--- src/rtl/mem_port_arbiter_pkg.sv ---
// Shared types and constants for the program/data RAM port arbiter.
// Requester ids, default widths and the grant selection helper.
package mem_port_arbiter_pkg;

   localparam int AW_DEF = 16;
   localparam int DW_DEF = 16;

   localparam logic REQ_CORE   = 1'b0;
   localparam logic REQ_LOADER = 1'b1;

   typedef struct packed {
      logic valid;
      logic id;
   } rd_tag_t;

   // Returns {m1_gnt, m0_gnt}; last_gnt is the id granted most recently.
   function automatic logic [1:0] arb_pick(input logic req0, input logic req1,
                                           input logic last_gnt, input logic rr_en);
      logic [1:0] g;
      g = 2'b00;
      if (req0 && req1) begin
         g = (rr_en && (last_gnt == REQ_CORE)) ? 2'b10 : 2'b01;
      end else if (req0) begin
         g = 2'b01;
      end else if (req1) begin
         g = 2'b10;
      end
      return g;
   endfunction

endpackage

--- src/rtl/mem_port_arbiter_if.sv ---
// Bundle of both requester ports and the RAM command/data port.
// slave = arbiter view, master = requesters plus RAM view.
interface mem_port_arbiter_if #(
   parameter int AW = 16,
   parameter int DW = 16
);
   logic          m0_req;
   logic          m0_we;
   logic [AW-1:0] m0_addr;
   logic [DW-1:0] m0_wdata;
   logic          m0_gnt;
   logic          m0_rvalid;
   logic [DW-1:0] m0_rdata;

   logic          m1_req;
   logic          m1_we;
   logic [AW-1:0] m1_addr;
   logic [DW-1:0] m1_wdata;
   logic          m1_gnt;
   logic          m1_rvalid;
   logic [DW-1:0] m1_rdata;

   logic [AW-1:0] mem_address;
   logic [DW-1:0] mem_data;
   logic          mem_wren;
   logic [DW-1:0] mem_q;

   modport slave (
      input  m0_req, m0_we, m0_addr, m0_wdata,
      input  m1_req, m1_we, m1_addr, m1_wdata,
      input  mem_q,
      output m0_gnt, m0_rvalid, m0_rdata,
      output m1_gnt, m1_rvalid, m1_rdata,
      output mem_address, mem_data, mem_wren
   );

   modport master (
      output m0_req, m0_we, m0_addr, m0_wdata,
      output m1_req, m1_we, m1_addr, m1_wdata,
      output mem_q,
      input  m0_gnt, m0_rvalid, m0_rdata,
      input  m1_gnt, m1_rvalid, m1_rdata,
      input  mem_address, mem_data, mem_wren
   );
endinterface

--- src/rtl/mem_port_arbiter_rd_tag_pipe.sv ---
// Shift register of {valid,id} tags, RD_LAT deep, that lines up each
// issued read with the cycle its data appears on mem_q.
module mem_port_arbiter_rd_tag_pipe
   import mem_port_arbiter_pkg::*;
#(
   parameter int RD_LAT = 2
) (
   input  logic clk,
   input  logic reset,
   input  logic issue_valid,
   input  logic issue_id,
   output logic ret_valid,
   output logic ret_id
);

   rd_tag_t [RD_LAT-1:0] tag_q;
   rd_tag_t [RD_LAT-1:0] tag_d;

   always_comb begin
      tag_d          = tag_q;
      tag_d[0].valid = issue_valid;
      tag_d[0].id    = issue_id;
      for (int i = 1; i < RD_LAT; i++) begin
         tag_d[i] = tag_q[i-1];
      end
   end

   // Clearing the tags on reset is what discards in-flight reads.
   always_ff @(posedge clk or posedge reset) begin
      if (reset) begin
         tag_q <= '0;
      end else begin
         tag_q <= tag_d;
      end
   end

   assign ret_valid = tag_q[RD_LAT-1].valid;
   assign ret_id    = tag_q[RD_LAT-1].id;

endmodule

--- src/rtl/mem_port_arbiter.sv ---
// Two-requester arbiter for the single-port synchronous RAM: combinational
// grant, registered RAM command, read data routed back by id after RD_LAT.
module mem_port_arbiter
   import mem_port_arbiter_pkg::*;
#(
   parameter int AW     = AW_DEF,
   parameter int DW     = DW_DEF,
   parameter int RD_LAT = 2,
   parameter int RR     = 1
) (
   input  logic                clk,
   input  logic                reset,
   mem_port_arbiter_if.slave   bus
);

   logic [1:0]    gnt;
   logic          last_gnt_q, last_gnt_d;
   logic [AW-1:0] mem_address_q, mem_address_d;
   logic [DW-1:0] mem_data_q, mem_data_d;
   logic          mem_wren_q, mem_wren_d;
   logic          issue_valid;
   logic          issue_id;
   logic          ret_valid;
   logic          ret_id;

   always_comb begin
      gnt           = arb_pick(bus.m0_req, bus.m1_req, last_gnt_q, RR != 0);
      last_gnt_d    = last_gnt_q;
      mem_address_d = mem_address_q;
      mem_data_d    = mem_data_q;
      mem_wren_d    = 1'b0;
      issue_valid   = 1'b0;
      issue_id      = REQ_CORE;
      if (gnt[0]) begin
         last_gnt_d    = REQ_CORE;
         mem_address_d = bus.m0_addr;
         mem_data_d    = bus.m0_wdata;
         mem_wren_d    = bus.m0_we;
         issue_valid   = ~bus.m0_we;
         issue_id      = REQ_CORE;
      end else if (gnt[1]) begin
         last_gnt_d    = REQ_LOADER;
         mem_address_d = bus.m1_addr;
         mem_data_d    = bus.m1_wdata;
         mem_wren_d    = bus.m1_we;
         issue_valid   = ~bus.m1_we;
         issue_id      = REQ_LOADER;
      end
   end

   // last_gnt resets to the loader so the core wins the first tie.
   always_ff @(posedge clk or posedge reset) begin
      if (reset) begin
         last_gnt_q    <= REQ_LOADER;
         mem_address_q <= '0;
         mem_data_q    <= '0;
         mem_wren_q    <= 1'b0;
      end else begin
         last_gnt_q    <= last_gnt_d;
         mem_address_q <= mem_address_d;
         mem_data_q    <= mem_data_d;
         mem_wren_q    <= mem_wren_d;
      end
   end

   mem_port_arbiter_rd_tag_pipe #(
      .RD_LAT (RD_LAT)
   ) u_rd_tag_pipe (
      .clk         (clk),
      .reset       (reset),
      .issue_valid (issue_valid),
      .issue_id    (issue_id),
      .ret_valid   (ret_valid),
      .ret_id      (ret_id)
   );

   assign bus.m0_gnt      = gnt[0];
   assign bus.m1_gnt      = gnt[1];
   assign bus.m0_rvalid   = ret_valid & (ret_id == REQ_CORE);
   assign bus.m1_rvalid   = ret_valid & (ret_id == REQ_LOADER);
   assign bus.m0_rdata    = bus.mem_q;
   assign bus.m1_rdata    = bus.mem_q;
   assign bus.mem_address = mem_address_q;
   assign bus.mem_data    = mem_data_q;
   assign bus.mem_wren    = mem_wren_q;

endmodule
--- src/flat_wrapper.sv ---
// flat-port wrapper written by rule: the top's interface ports become plain ports
module mem_port_arbiter_flat import mem_port_arbiter_pkg::*;
#(
   parameter int AW     = AW_DEF,
   parameter int DW     = DW_DEF,
   parameter int RD_LAT = 2,
   parameter int RR     = 1
)
  (clk, reset, bus_m0_req, bus_m0_we, bus_m0_addr, bus_m0_wdata, bus_m1_req, bus_m1_we, bus_m1_addr, bus_m1_wdata, bus_mem_q, bus_m0_gnt, bus_m0_rvalid, bus_m0_rdata, bus_m1_gnt, bus_m1_rvalid, bus_m1_rdata, bus_mem_address, bus_mem_data, bus_mem_wren);
  mem_port_arbiter_if #(.AW(AW), .DW(DW)) bus_i ();
  input  logic clk;
  input  logic reset;
  input wire logic [$bits(bus_i.m0_req)-1:0] bus_m0_req;
  input wire logic [$bits(bus_i.m0_we)-1:0] bus_m0_we;
  input wire logic [$bits(bus_i.m0_addr)-1:0] bus_m0_addr;
  input wire logic [$bits(bus_i.m0_wdata)-1:0] bus_m0_wdata;
  input wire logic [$bits(bus_i.m1_req)-1:0] bus_m1_req;
  input wire logic [$bits(bus_i.m1_we)-1:0] bus_m1_we;
  input wire logic [$bits(bus_i.m1_addr)-1:0] bus_m1_addr;
  input wire logic [$bits(bus_i.m1_wdata)-1:0] bus_m1_wdata;
  input wire logic [$bits(bus_i.mem_q)-1:0] bus_mem_q;
  output wire logic [$bits(bus_i.m0_gnt)-1:0] bus_m0_gnt;
  output wire logic [$bits(bus_i.m0_rvalid)-1:0] bus_m0_rvalid;
  output wire logic [$bits(bus_i.m0_rdata)-1:0] bus_m0_rdata;
  output wire logic [$bits(bus_i.m1_gnt)-1:0] bus_m1_gnt;
  output wire logic [$bits(bus_i.m1_rvalid)-1:0] bus_m1_rvalid;
  output wire logic [$bits(bus_i.m1_rdata)-1:0] bus_m1_rdata;
  output wire logic [$bits(bus_i.mem_address)-1:0] bus_mem_address;
  output wire logic [$bits(bus_i.mem_data)-1:0] bus_mem_data;
  output wire logic [$bits(bus_i.mem_wren)-1:0] bus_mem_wren;
  assign bus_i.m0_req = bus_m0_req;
  assign bus_i.m0_we = bus_m0_we;
  assign bus_i.m0_addr = bus_m0_addr;
  assign bus_i.m0_wdata = bus_m0_wdata;
  assign bus_i.m1_req = bus_m1_req;
  assign bus_i.m1_we = bus_m1_we;
  assign bus_i.m1_addr = bus_m1_addr;
  assign bus_i.m1_wdata = bus_m1_wdata;
  assign bus_i.mem_q = bus_mem_q;
  assign bus_m0_gnt = bus_i.m0_gnt;
  assign bus_m0_rvalid = bus_i.m0_rvalid;
  assign bus_m0_rdata = bus_i.m0_rdata;
  assign bus_m1_gnt = bus_i.m1_gnt;
  assign bus_m1_rvalid = bus_i.m1_rvalid;
  assign bus_m1_rdata = bus_i.m1_rdata;
  assign bus_mem_address = bus_i.mem_address;
  assign bus_mem_data = bus_i.mem_data;
  assign bus_mem_wren = bus_i.mem_wren;
  mem_port_arbiter #(.AW(AW), .DW(DW), .RD_LAT(RD_LAT), .RR(RR)) u_core (.clk(clk), .reset(reset), .bus(bus_i));
endmodule
--- config.mk ---
export PLATFORM = ihp-sg13g2
export DESIGN_NAME = mem_port_arbiter_flat
export DESIGN_NICKNAME = d
export VERILOG_FILES = /design/src/rtl/mem_port_arbiter_pkg.sv /design/src/rtl/mem_port_arbiter_if.sv /design/src/rtl/mem_port_arbiter_rd_tag_pipe.sv /design/src/rtl/mem_port_arbiter.sv /design/src/flat_wrapper.sv
export SDC_FILE = /design/constraint.sdc
export NUM_CORES = 1
export LEC_CHECK = 0
export ABC_CLOCK_PERIOD_IN_PS = 1100
export CORE_ASPECT_RATIO = 0.5
export CORE_UTILIZATION = 40
export DETAILED_ROUTE_END_ITERATION = 10
export DONT_BUFFER_PORTS = 1
export HOLD_SLACK_MARGIN = 0.12
export PLACE_DENSITY = 0.57
export SYNTH_ARGS = -nofsm -noshare
export SYNTH_HDL_FRONTEND = slang
export SYNTH_SLANG_ARGS = --single-unit
--- constraint.sdc ---
create_clock -name clk -period 1.1 [get_ports clk]
set_input_delay 0.22 -clock clk [delete_from_list [all_inputs] [get_ports clk]]
set_output_delay 0.22 -clock clk [all_outputs]
set_load 0.02 [all_outputs]
# == After elaboration in Yosys (flattened, before gate mapping) ==
# Cells that the tools add are included.
# word_totals
register_bits,38
inputBits,86
out_inout_bits,69
wordCells,31
# op_classes
muxes,16
n_bitwise,5
reduce_logical,2
# op_table
operator,count
two-way mux 16 bit,4
two-way mux 1 bit,8
two-way mux 2 bit,4
NOT 1 bit,3
bitwise AND 1 bit,2
nonzero test 2 bit,1
logical AND 1 bit,1

# == Logic depth before layout (Yosys ltp) ==
# Gate-level depths: netlist of the first run.
# depth
word_depth,5
ltp_mapped,5
ltp_nobuf,4

# == Hierarchy ==
# From an unflattened synthesis of the first run, not the netlist that was laid out.
# unflattened
cells_unflattened,264
hier_area_um2,3910.0
# by_module_without_submodules
module,instances,cells_per_inst,area_each_um2,seq_area_each_um2
mem_port_arbiter,1,259,3706.8,1665.6
mem_port_arbiter_rd_tag_pipe,1,5,203.2,196.0

# == Worst setup path before layout of the first run ==
# Ideal clock, no wire load.
# synth_path
kind,input to register
startpoint,input bus_m1_req
endpoint,register u_core.mem_address_q[0] (netlist: u_core.bus.mem_address[0])
setup_ns,0.138
t_arrival_ns,0.728
t_required_ns,0.962
setup_slack_ns,0.235
cell_stages,5
n_path_buf,1
path_cell_list,inv_4 o21ai_1 inv_4 buf_8 a221oi_1
# synth_via
word_cells_on_any_way,6
classes_between,mux (4); reduce/logical (2)
# synth_rtl
item,line_no,rtl
from (decl),flat_wrapper.sv:17,input wire logic [$bits(bus_i.m1_req)-1:0] bus_m1_req;
logical AND 1 bit (*),mem_port_arbiter_pkg.sv:21,if (req0 && req1) begin
two-way mux 2 bit (*),mem_port_arbiter_pkg.sv:21,
named net bus_m0_gnt,flat_wrapper.sv:22,output wire logic [$bits(bus_i.m0_gnt)-1:0] bus_m0_gnt;
two-way mux 16 bit or nonzero test 2 bit (tied branches),n/a,
to (signal assigned),mem_port_arbiter.sv:60,mem_address_q <= mem_address_d;
to (decl),mem_port_arbiter.sv:18,"logic [AW-1:0] mem_address_q, mem_address_d;"
# Mark *: on every way through the listed nets, which the timed path passes. The rest lies on a longest branch.
# A chain may end at the register's enable or synchronous reset.

# == Worst setup path in the final report of the first run ==
# layout_path
startpoint,register u_core.last_gnt_q
endpoint,register u_core.mem_wren_q (netlist: u_core.bus.mem_wren)
# layout_via
elab_chain_len,4
# layout_lines
item,line_no,rtl
from (decl),mem_port_arbiter.sv:17,"logic last_gnt_q, last_gnt_d;"
from (signal assigned),mem_port_arbiter.sv:59,last_gnt_q <= last_gnt_d;
two-way mux 2 bit (*),mem_port_arbiter_pkg.sv:22,g = (rr_en && (last_gnt == REQ_CORE)) ? 2'b10 : 2'b01;
two-way mux 2 bit (*),mem_port_arbiter_pkg.sv:21,
two-way mux 1 bit,mem_port_arbiter.sv:41,end else if (gnt[1]) begin
two-way mux 1 bit (*),mem_port_arbiter.sv:34,if (gnt[0]) begin
named net u_core.mem_wren_d,mem_port_arbiter.sv:20,"logic mem_wren_q, mem_wren_d;"
to (signal assigned),mem_port_arbiter.sv:62,mem_wren_q <= mem_wren_d;
to (decl),mem_port_arbiter.sv:20,
# Marked as above.

==> flow_summary.ini, run 1 <==
[status]
status = complete, no violations

[drt]
viasPerCell = 5.65
num_vias = 1671
dr.pass1.iters = 4
drtAntennaViolNets = 0
wire_per_inst_um = 29.4
drc = 0
drt_iter0_drc = 83
drt-total-wl_mm = 8.70

[timing]
min_period_over_period_pct = 95.2
timing.hold.ws_ns = 0.196
setup_viol_count_final = 0
relSlewSlack_pct = 90.7
tightest_slew_ns = 0.234
drv_fanout = 0
min_period_ns = 1.05
rsz0062_at_grt = true
max_freq_mhz = 955
maxSlewViolCount = 0
hold_violations = 0
finClkSkew_ns = 0.00331

[grt]
antenna_found_initial = 0
grt_util_all_layers_pct = 7.09
grt_pass1_wl_mm = 13.1
grt_max_degree = 9
grt_overflow = 0
grt_pass1_vias = 1676

[finish]
nNetsFinal = 382
syn2layout_area_growth_pct = 34.1
fin_util_pct = 55.3
drive_above_1_share_pct = 8.11
final.fill_count = 448
fin_area_sq_mm = 0.00465
diodes = 0
fin_cells = 296

[floorplanning]
die_area_sq_mm = 0.0168
ios = 155
num_tap_cells = 0
fp-row-count = 17
core_sq_mm = 0.00842
die_h_um = 101
die_w_um = 167
initial_core_util_pct = 41.2

[yosys]
synthSimpleGateAreaFrac_pct = 9.20
syn_inst = 228
ys_warn_count = 1
synth_xor_area_share_pct = 0
synth_comb_area_leader = buffers and inverters
seq_area_frac_synth_pct = 53.6
ys_seq_elements = 38
syn_avg_cell_area_sq_um = 15.2
synth_compound_area_share_pct = 15.0
synth_nets = 314
synth_area_sq_mm = 0.00347
yosysUniqueCellTypes = 16
synthMuxAreaShare_pct = 0

[setup_path]
endpoint_kind = flop
arrival_ns = 1.14
cp-start-kind = flop
required_ns = 1.19
cp_max_fo = 5
worstSetupPathType = reg -> reg

[power]
vdd_drop_max_v = 0.00382
total_power_mw = 3.20
power-per-cell-area_mw_per_mm2 = 688
power_leakage_nw = 275

[worst_hold_path]
hold_class = reg -> reg

[place]
io_buffer_count = 0
placed_area_sq_mm = 0.00327
dp.cells = 206
finalWeightedCongestion = 0.563
place_hpwl_mm = 5.93

[cts]
cts-htree-levels = 3
clockBufferDepth = 2
clk_latency_ns = 0.22
tritoncts = done
cts.sinks = 38
cts_root_buffer = buf_4
clk_pin_slew_ns = 0.04
cts_buffers = 9

[run]
maxCapViolations = 0
registers in the layout, indices dropped and copies added, names as in the netlist:
name	flops
u_core.bus.mem_address	16
u_core.bus.mem_data	16
u_core.u_rd_tag_pipe.tag_d	2
u_core.bus.mem_wren	1
u_core.last_gnt_q	1
u_core.u_rd_tag_pipe.ret_id	1
u_core.u_rd_tag_pipe.ret_valid	1
what timing repair did:
| action | in CTS | in global routing |
|---|---|---|
| hold endpoints to repair | 34 | 2 |
| pin swaps | 1 | 4 |
| setup buffers | 1 | 9 |
| gates resized for setup | 2 | 5 |
| hold buffers | 66 | 3 |
| endpoints found under the setup margin | 2 | 14 |
critical path, stage by stage, from the launching register on:
cell	delay [ns]
dfrbpq_2	0.20
nand2b_1	0.08
buf_2	0.10
nand3_1	0.10
dlygate4sd3_1	0.40
o21ai_1	0.04
Yosys cell counts (all sizes together):
| cell type | count | area [sq um] |
|---|---|---|
| inv | 68 | 381 |
| buf | 43 | 390 |
| dfrbpq | 38 | 1860 |
| a221oi | 32 | 464 |
| nor2 | 32 | 232 |
| and2 | 4 | 36.3 |
| o21ai | 4 | 36.3 |
| a21oi | 2 | 18.1 |
| nand2b | 1 | 9.07 |
| nand3 | 1 | 9.07 |
| nand3b | 1 | 12.7 |
| nor2b | 1 | 9.07 |
| or2 | 1 | 10.9 |
power breakdown:
group | total, mW | switching [mW] | internal (mW)
registers | 2.17 | 0.158 | 2.01
logic | 0.419 | 0.168 | 0.251
clock network | 0.609 | 0.304 | 0.305
total | 3.20 | 0.629 | 2.57
final timing paths:
path,start,endpoint,slack [ns],depth (start not counted)
setup reg to reg,u_core.last_gnt_q$_DFFE_PP1P_,u_core.bus.mem_wren$_DFF_PP0_,0.05,5
max in group asynchronous,reset,u_core.bus.mem_address[13]$_DFFE_PP0P_,0.57,2
min in group asynchronous,reset,u_core.bus.mem_data[2]$_DFFE_PP0P_,0.38,2
hold / removal,u_core.u_rd_tag_pipe.tag_d[3]$_DFF_PP0_,u_core.u_rd_tag_pipe.ret_valid$_DFF_PP0_,0.20,0
hold reg to reg,u_core.u_rd_tag_pipe.tag_d[3]$_DFF_PP0_,u_core.u_rd_tag_pipe.ret_valid$_DFF_PP0_,0.20,0
setup / recovery,u_core.last_gnt_q$_DFFE_PP1P_,u_core.bus.mem_wren$_DFF_PP0_,0.05,5
stage by stage:
| step | setup WS (ns) | setup TNS (ns) |
|---|---|---|
| floorplan | 0.0113 | 0 |
| global placement | 0.106 | 0 |
| detailed placement | 0.0259 | 0 |
| CTS | 0.0126 | 0 |
| global route | -0.0271 | -0.0918 |
| finish | 0.0531 | 0 |
logic make-up after synthesis:
family	after synthesis
buffers and inverters	111
AND/OR/NAND/NOR	41
flip-flops	38
AO/OA/AOI/OAI	38
area by class of cell:
class	count	area [sq um]	area share, %
inverters	68	383	8.23
flip-flops and latches	38	1860	40.0
clock buffers	9	131	2.81
clock inverters	2	10.9	0.234
repair buffers	100	1430	30.6
multi-input cells	79	840	18.1
placed cells by master, fill, tap and decap left out:
cell type | Yosys | layout
inv_4 | 2 | 2
nor2_1 | 32 | 32
buf_1 | 36 | 22
a221oi_1 | 32 | 32
buf_8 | 3 | 4
nor2b_1 | 1 | 1
and2_1 | 4 | 3
dfrbpq_1 | 38 | 37
inv_2 | 0 | 1
a21oi_1 | 2 | 2
buf_2 | 0 | 5
nand2b_1 | 1 | 1
nand3b_1 | 1 | 1
or2_2 | 1 | 1
inv_1 | 66 | 67
dlygate4sd3_1 | 0 | 69
buf_4 | 4 | 9
nand3_1 | 1 | 1
o21ai_1 | 4 | 4
dfrbpq_2 | 0 | 1
and2_2 | 0 | 1
routing by layer:
metal | up-vias | GRT usage, % | wire length, um
Metal1 | 854 | - | -
Metal3 | 55 | 9.23 | 3120
Metal4 | 0 | 0.189 | 280
Metal5 | - | 0 | 0
Metal2 | 762 | 20.4 | 5290
(Power assumes the default switching activity.)
==> inputs of run 2 (changes only) <==
--- a/config.mk
+++ b/config.mk
@@ -6,12 +6,14 @@
 export NUM_CORES = 1
 export LEC_CHECK = 0
 export ABC_CLOCK_PERIOD_IN_PS = 1100
+export CELL_PAD_IN_SITES_DETAIL_PLACEMENT = 1
+export CELL_PAD_IN_SITES_GLOBAL_PLACEMENT = 1
 export CORE_ASPECT_RATIO = 0.5
-export CORE_UTILIZATION = 40
+export CORE_UTILIZATION = 39
 export DETAILED_ROUTE_END_ITERATION = 10
 export DONT_BUFFER_PORTS = 1
 export HOLD_SLACK_MARGIN = 0.12
-export PLACE_DENSITY = 0.57
+export PLACE_DENSITY = 0.75
 export SYNTH_ARGS = -nofsm -noshare
 export SYNTH_HDL_FRONTEND = slang
 export SYNTH_SLANG_ARGS = --single-unit
==> run 2 against run 1 <==
  * Sequential power about the same
  * Sequential share of layout area increased by 1.1 points
  * Combinational power shrank 6.2%
  * Critical path type unchanged
  * Largest power group unchanged
  * Sequential cell count unchanged
==> flow_summary.ini, run 2 (synthesis gave the netlist of run 1 again) <==
[timing]
min_period_over_period_pct = 94.2
max_freq_mhz = 965
setup_tns_ns = 0
min_period_ns = 1.04
setup_viol_count_final = 0
maxSlewViolCount = 0
fin_ws_ns = 0.0633
hold_violations = 0
timing.hold.ws_ns = 0.153
finClkSkew_ns = 0.00289
rsz0062_at_grt = false
tightest_slew_ns = 0.233
drv_fanout = 0
relSlewSlack_pct = 90.7

[status]
status = complete, no violations

[drt]
wl_metal2_mm = 5.92
drtAntennaViolNets = 0
drt_iter0_drc = 89
viasPerCell = 5.78
wire_per_inst_um = 32.6
drt-total-wl_mm = 9.32
dr.pass1.iters = 4
drc = 0
num_vias = 1653
wl_metal4_um = 239
dr_wl_metal3_mm = 3.16

[power]
p_sw_mw = 0.632
power_leakage_nw = 263
power-per-cell-area_mw_per_mm2 = 702
p_seq_share_pct = 68.3
sw_frac_of_total_pct = 19.9
vdd_drop_max_v = 0.00510
clock_power_share_pct = 19.4
p_comb_share_pct = 12.4
p_int_mw = 2.55
total_power_mw = 3.18

[grt]
grt_overflow = 0
grt_pass1_vias = 1776
grt_util_all_layers_pct = 7.41
antenna_found_initial = 0
grt_max_degree = 9
grt_pass1_wl_mm = 13.8

[place]
dp.cells = 205
place_hpwl_mm = 6.24
dp_slack_ns = 0.0969
finalWeightedCongestion = 0.510
placed_area_sq_mm = 0.00325
io_buffer_count = 0

[cts]
cts-htree-levels = 3
clk_latency_ns = 0.22
clockBufferDepth = 2
cts_root_buffer = buf_4
tritoncts = done
cts_buffers = 9
clk_pin_slew_ns = 0.04
cts.sinks = 38

[floorplanning]
initial_core_util_pct = 40.6
num_tap_cells = 0
die_h_um = 102
core_sq_mm = 0.00854
fp-row-count = 17
die_area_sq_mm = 0.0171
die_w_um = 168
ios = 155

[finish]
regArea_sq_mm = 0.00186
fin_area_sq_mm = 0.00453
drive_above_1_share_pct = 7.69
nNetsFinal = 372
syn2layout_area_growth_pct = 30.5
multi_input_area_sq_um = 840
diodes = 0
final.fill_count = 549
fin_util_pct = 53.0
final_cell_mix = inv_1, dlygate4sd3_1, dfrbpq_1
fin_cells = 286

[setup_path]
crit_chain = nand2b_1, buf_2, nand3_1, dlygate4sd3_1, o21ai_1
worst_path_dominant_cell_family = buffers and inverters
cp.depth = 5
arrival_ns = 1.13
endpoint_kind = flop
path_buf_inv = 2
cp-start-kind = flop
required_ns = 1.19
reg2reg_depth = 5
worstSetupPathType = reg -> reg
cp_max_fo = 5
slowest_stage = dlygate4sd3_1
critPathMaxStageDelay_ns = 0.41

[worst_hold_path]
hold_class = in -> reg
holdPathStages = 1

[run]
maxCapViolations = 0
run 2: changes by cell type in the layout (fill, tap and decap cells not counted):
cell           previous run  this run
buf_1                    22        12
buf_8                     4         0
buf_2                     5         7
buf_4                     9        11
dfrbpq_1                 37        38
dfrbpq_2                  1         0
dlygate4sd2_1             0         1
dlygate4sd3_1            69        68
inv_1                    67        68
inv_2                     1         0
run 2: power by group through the flow:
| stage | sequential (mW) | clock, mW | combinational [mW] |
|---|---|---|---|
| 2_1_floorplan | 2.15 | 0 | 0.245 |
| 3_3_place_gp | 2.19 | 0 | 0.213 |
| 3_5_place_dp | 2.19 | 0 | 0.226 |
| 4_1_cts | 2.17 | 0.638 | 0.377 |
| 5_1_grt | 2.18 | 0.698 | 0.431 |
| 6_report | 2.17 | 0.615 | 0.393 |
run 2: what timing repair did:
action,in CTS,in global routing
setup buffers,0,1
resized for setup,0,4
hold endpoints to repair,34,2
hold buffers,66,3
setup endpoints to repair,0,3
run 2: metal layers:
layer	up-vias	global-route usage [%]	share of wire (%)
Metal2	755	21.9	64
Metal3	63	8.96	34
Metal5	-	0	0
Metal4	0	0.426	2.6
Metal1	835	-	-
run 2: worst paths after layout:
kind                                                         start                                 endpoint  slack, ns
min in group asynchronous                                    reset   u_core.bus.mem_address[10]$_DFFE_PP0P_       0.21
setup reg to reg                     u_core.last_gnt_q$_DFFE_PP1P_            u_core.bus.mem_wren$_DFF_PP0_       0.06
hold reg to reg            u_core.u_rd_tag_pipe.tag_d[2]$_DFF_PP0_    u_core.u_rd_tag_pipe.ret_id$_DFF_PP0_       0.19
setup / recovery                     u_core.last_gnt_q$_DFFE_PP1P_            u_core.bus.mem_wren$_DFF_PP0_       0.06
hold / removal                                          bus_m1_req  u_core.u_rd_tag_pipe.tag_d[2]$_DFF_PP0_       0.15
max in group asynchronous                                    reset       u_core.bus.mem_data[6]$_DFFE_PP0P_       0.51
run 2: worst reg2reg max path, stage delays in order, from the launching register on:
cell and delay, ns:
dfrbpq_1 0.18, nand2b_1 0.08, buf_2 0.10, nand3_1 0.10
dlygate4sd3_1 0.41, o21ai_1 0.04
run 2: cell type report:
cell class,count,area share (%)
clock buffer,9,2.88
clock inverter,2,0.240
inverter,68,8.41
multi-input combinational,79,18.5
sequential,38,41.1
timing repair buffer,90,28.8
==> inputs of run 3 (changes only) <==
--- a/config.mk
+++ b/config.mk
@@ -5,15 +5,17 @@
 export SDC_FILE = /design/constraint.sdc
 export NUM_CORES = 1
 export LEC_CHECK = 0
+export ABC_AREA = 1
 export ABC_CLOCK_PERIOD_IN_PS = 1100
 export CELL_PAD_IN_SITES_DETAIL_PLACEMENT = 1
 export CELL_PAD_IN_SITES_GLOBAL_PLACEMENT = 1
 export CORE_ASPECT_RATIO = 0.5
+export CORE_MARGIN = 20
 export CORE_UTILIZATION = 39
 export DETAILED_ROUTE_END_ITERATION = 10
 export DONT_BUFFER_PORTS = 1
 export HOLD_SLACK_MARGIN = 0.12
-export PLACE_DENSITY = 0.75
+export PLACE_DENSITY = 0.76
 export SYNTH_ARGS = -nofsm -noshare
 export SYNTH_HDL_FRONTEND = slang
 export SYNTH_SLANG_ARGS = --single-unit
==> run 3 against run 2 <==
  * Utilization is 11 points lower
  * Sequential cell count is the same
  * Register-to-register slack improved by 0.08 ns
  * Worst setup slack gained 0.037 ns
  * Via count is 12% higher
  * Critical endpoint is now bus_m1_gnt
  * Highest routed layer unchanged
==> flow_summary.ini, run 3 <==
[drt]
drt-total-wl_mm = 9.89
dr.pass1.iters = 4
viasPerCell = 5.85
wire_per_inst_um = 31.2
num_vias = 1854
drc = 0
wl_metal4_um = 174
drt_iter0_drc = 80
drtAntennaViolNets = 0
wl_metal2_mm = 5.65
dr_wl_metal3_mm = 4.06

[worst_hold_path]
min_from = bus_m0_we
holdPathEnd = u_core.u_rd_tag_pipe.tag_d[3]$_DFF_PP0_
hold_class = in -> reg
holdPathStages = 1

[setup_path]
worst_path_dominant_cell_family = buffers and inverters
required_ns = 0.88
path_buf_inv = 2
worstReg2RegStart = u_core.last_gnt_q$_DFFE_PP1P_
critPathMaxStageDelay_ns = 0.21
worstSetupPathType = reg -> out
rrSetupSlack_ns = 0.14
r2r_end = u_core.bus.mem_address[10]$_DFFE_PP0P_
cp_max_fo = 7
cp-start-kind = flop
endpoint_kind = primary output
path_common_cell = buf_2
slowest_stage = dfrbpq_1
reg2reg_depth = 6
arrival_ns = 0.78
crit_chain = nand2_2, buf_2, nand2_1, buf_2

[timing]
timing.hold.ws_ns = 0.131
setup_tns_ns = 0
max_freq_mhz = 1000
finClkSkew_ns = 0.00178
maxSlewViolCount = 0
tightest_slew_ns = 0.221
setup_viol_count_final = 0
min_period_over_period_pct = 90.9
min_period_ns = 1.00
hold_violations = 0
fin_ws_ns = 0.100
rsz0062_at_grt = false
drv_fanout = 0
relSlewSlack_pct = 91.2

[cts]
clockBufferDepth = 2
cts_buffers = 9
cts.sinks = 38
clk_pin_slew_ns = 0.03
cts-resized-gates = 1
cts-htree-levels = 3
cts_root_buffer = buf_8
clk_latency_ns = 0.17
cts_hold_buf = 0
cts_setup_buffers = 0
tritoncts = done

[yosys]
synth_nets = 413
synth_area_sq_mm = 0.00405
ys_seq_elements = 38
yosysMostFrequentCell = nand2_1
synth_top_cell_by_area = dfrbpq_1
syn_avg_cell_area_sq_um = 12.4
synthFlopType = dfrbpq_1
seq_area_frac_synth_pct = 45.9
synth_common_cells = nand2_1, buf_1, dfrbpq_1, inv_1, nand3_1
netlist_top_cells_area = dfrbpq_1, nand2_1, buf_1, nand3_1, inv_1
yosysUniqueCellTypes = 14
ys_warn_count = 1
syn_inst = 327
yosys.area.top_type_share_pct = 45.9

[power]
p_seq_share_pct = 62.9
total_power_mw = 3.64
power-per-cell-area_mw_per_mm2 = 893
p_comb_share_pct = 10.0
sw_frac_of_total_pct = 22.1
p_int_mw = 2.84
clock_power_share_pct = 27.1
power_leakage_nw = 342
p_sw_mw = 0.805
vdd_drop_max_v = 0.0533

[floorplanning]
die_area_sq_mm = 0.0206
ios = 155
die_w_um = 184
core_sq_mm = 0.00977
num_tap_cells = 0
die_h_um = 112
initial_core_util_pct = 41.5
fp-row-count = 18

[place]
placed_area_sq_mm = 0.00385
dp.cells = 306
dp_slack_ns = 0.119
io_buffer_count = 0
finalWeightedCongestion = 0.554
place_hpwl_mm = 8.14

[grt]
grt_pass1_wl_mm = 14.7
grt_util_all_layers_pct = 6.51
antenna_found_initial = 0
grt_overflow = 0
grt_pass1_vias = 1971
grt_max_degree = 36

[finish]
mostFrequentLayoutCell = nand2_1
drive_above_1_share_pct = 7.26
fin_area_sq_mm = 0.00408
regArea_sq_mm = 0.00186
final.fill_count = 731
final_cell_mix = nand2_1, inv_1, dfrbpq_1
fin_cells = 317
diodes = 0
fin_util_pct = 41.8
syn2layout_area_growth_pct = 0.717
multi_input_area_sq_mm = 0.00157
nNetsFinal = 403

[run]
maxCapViolations = 0

[status]
status = complete, no violations
==> run 3: cell count changes after synthesis, moves of 30 or more <==
cell and delta:
nand2_1 +163, a221oi_1 -32, inv_1 -30, nand3_1 +31, nor2_1 -32
==> run 3: worst reg2reg max path, stage delays in order, from the launching register on <==
cell and delay [ns]:
dfrbpq_1 0.20, nand2_2 0.06, buf_1 0.17, buf_1 0.21, nand3_1 0.12, nand2_1 0.05
nand2_1 0.05
==> run 3: worst max path at each step <==
stage                                              from                                    end  cells past startpoint
after floorplan                                   reset  u_core.bus.mem_address[0]$_DFFE_PP0P_                      1
after global placement                       bus_m1_req     u_core.bus.mem_data[0]$_DFFE_PP0P_                      6
after detailed placement                     bus_m1_req  u_core.bus.mem_address[3]$_DFFE_PP0P_                      6
after CTS                 u_core.last_gnt_q$_DFFE_PP1P_                             bus_m0_gnt                      4
after global routing      u_core.last_gnt_q$_DFFE_PP1P_                             bus_m1_gnt                      4
final                     u_core.last_gnt_q$_DFFE_PP1P_                             bus_m1_gnt                      4
==> run 3: per-layer routing <==
metal	global-route usage, %	share of wire (%)	vias up
Metal1	-	-	961
Metal2	17.6	57	853
Metal3	9.37	41	40
Metal4	0.202	1.8	0
Metal5	0	0	-
==> run 3: final cells by class <==
cell class / count / area share (%)
clock buffer: 9 / 5.20
clock inverter: 2 / 0.267
inverter: 37 / 4.98
multi-input combinational: 204 / 38.4
sequential: 38 / 45.6
timing repair buffer: 27 / 5.56
==> run 3: cells by family (layout without fill, tap and decap cells) <==
kind of cell,after synthesis,after routing,synth area share (%)
and+or+nand+nor,201,201,37.9
buffers and inverters,85,75,15.4
DFF,38,38,45.9
AOI/OAI and AO/OA,3,3,0.761
==> run 3: power groups by stage <==
stage / clock (mW) / combinational [mW] / sequential (mW)
finish: 0.987 / 0.364 / 2.29
global route: 1.06 / 0.423 / 2.31
CTS: 1.01 / 0.371 / 2.30
detailed placement: 0 / 0.366 / 2.32
global placement: 0 / 0.345 / 2.31
floorplan: 0 / 0.358 / 2.26
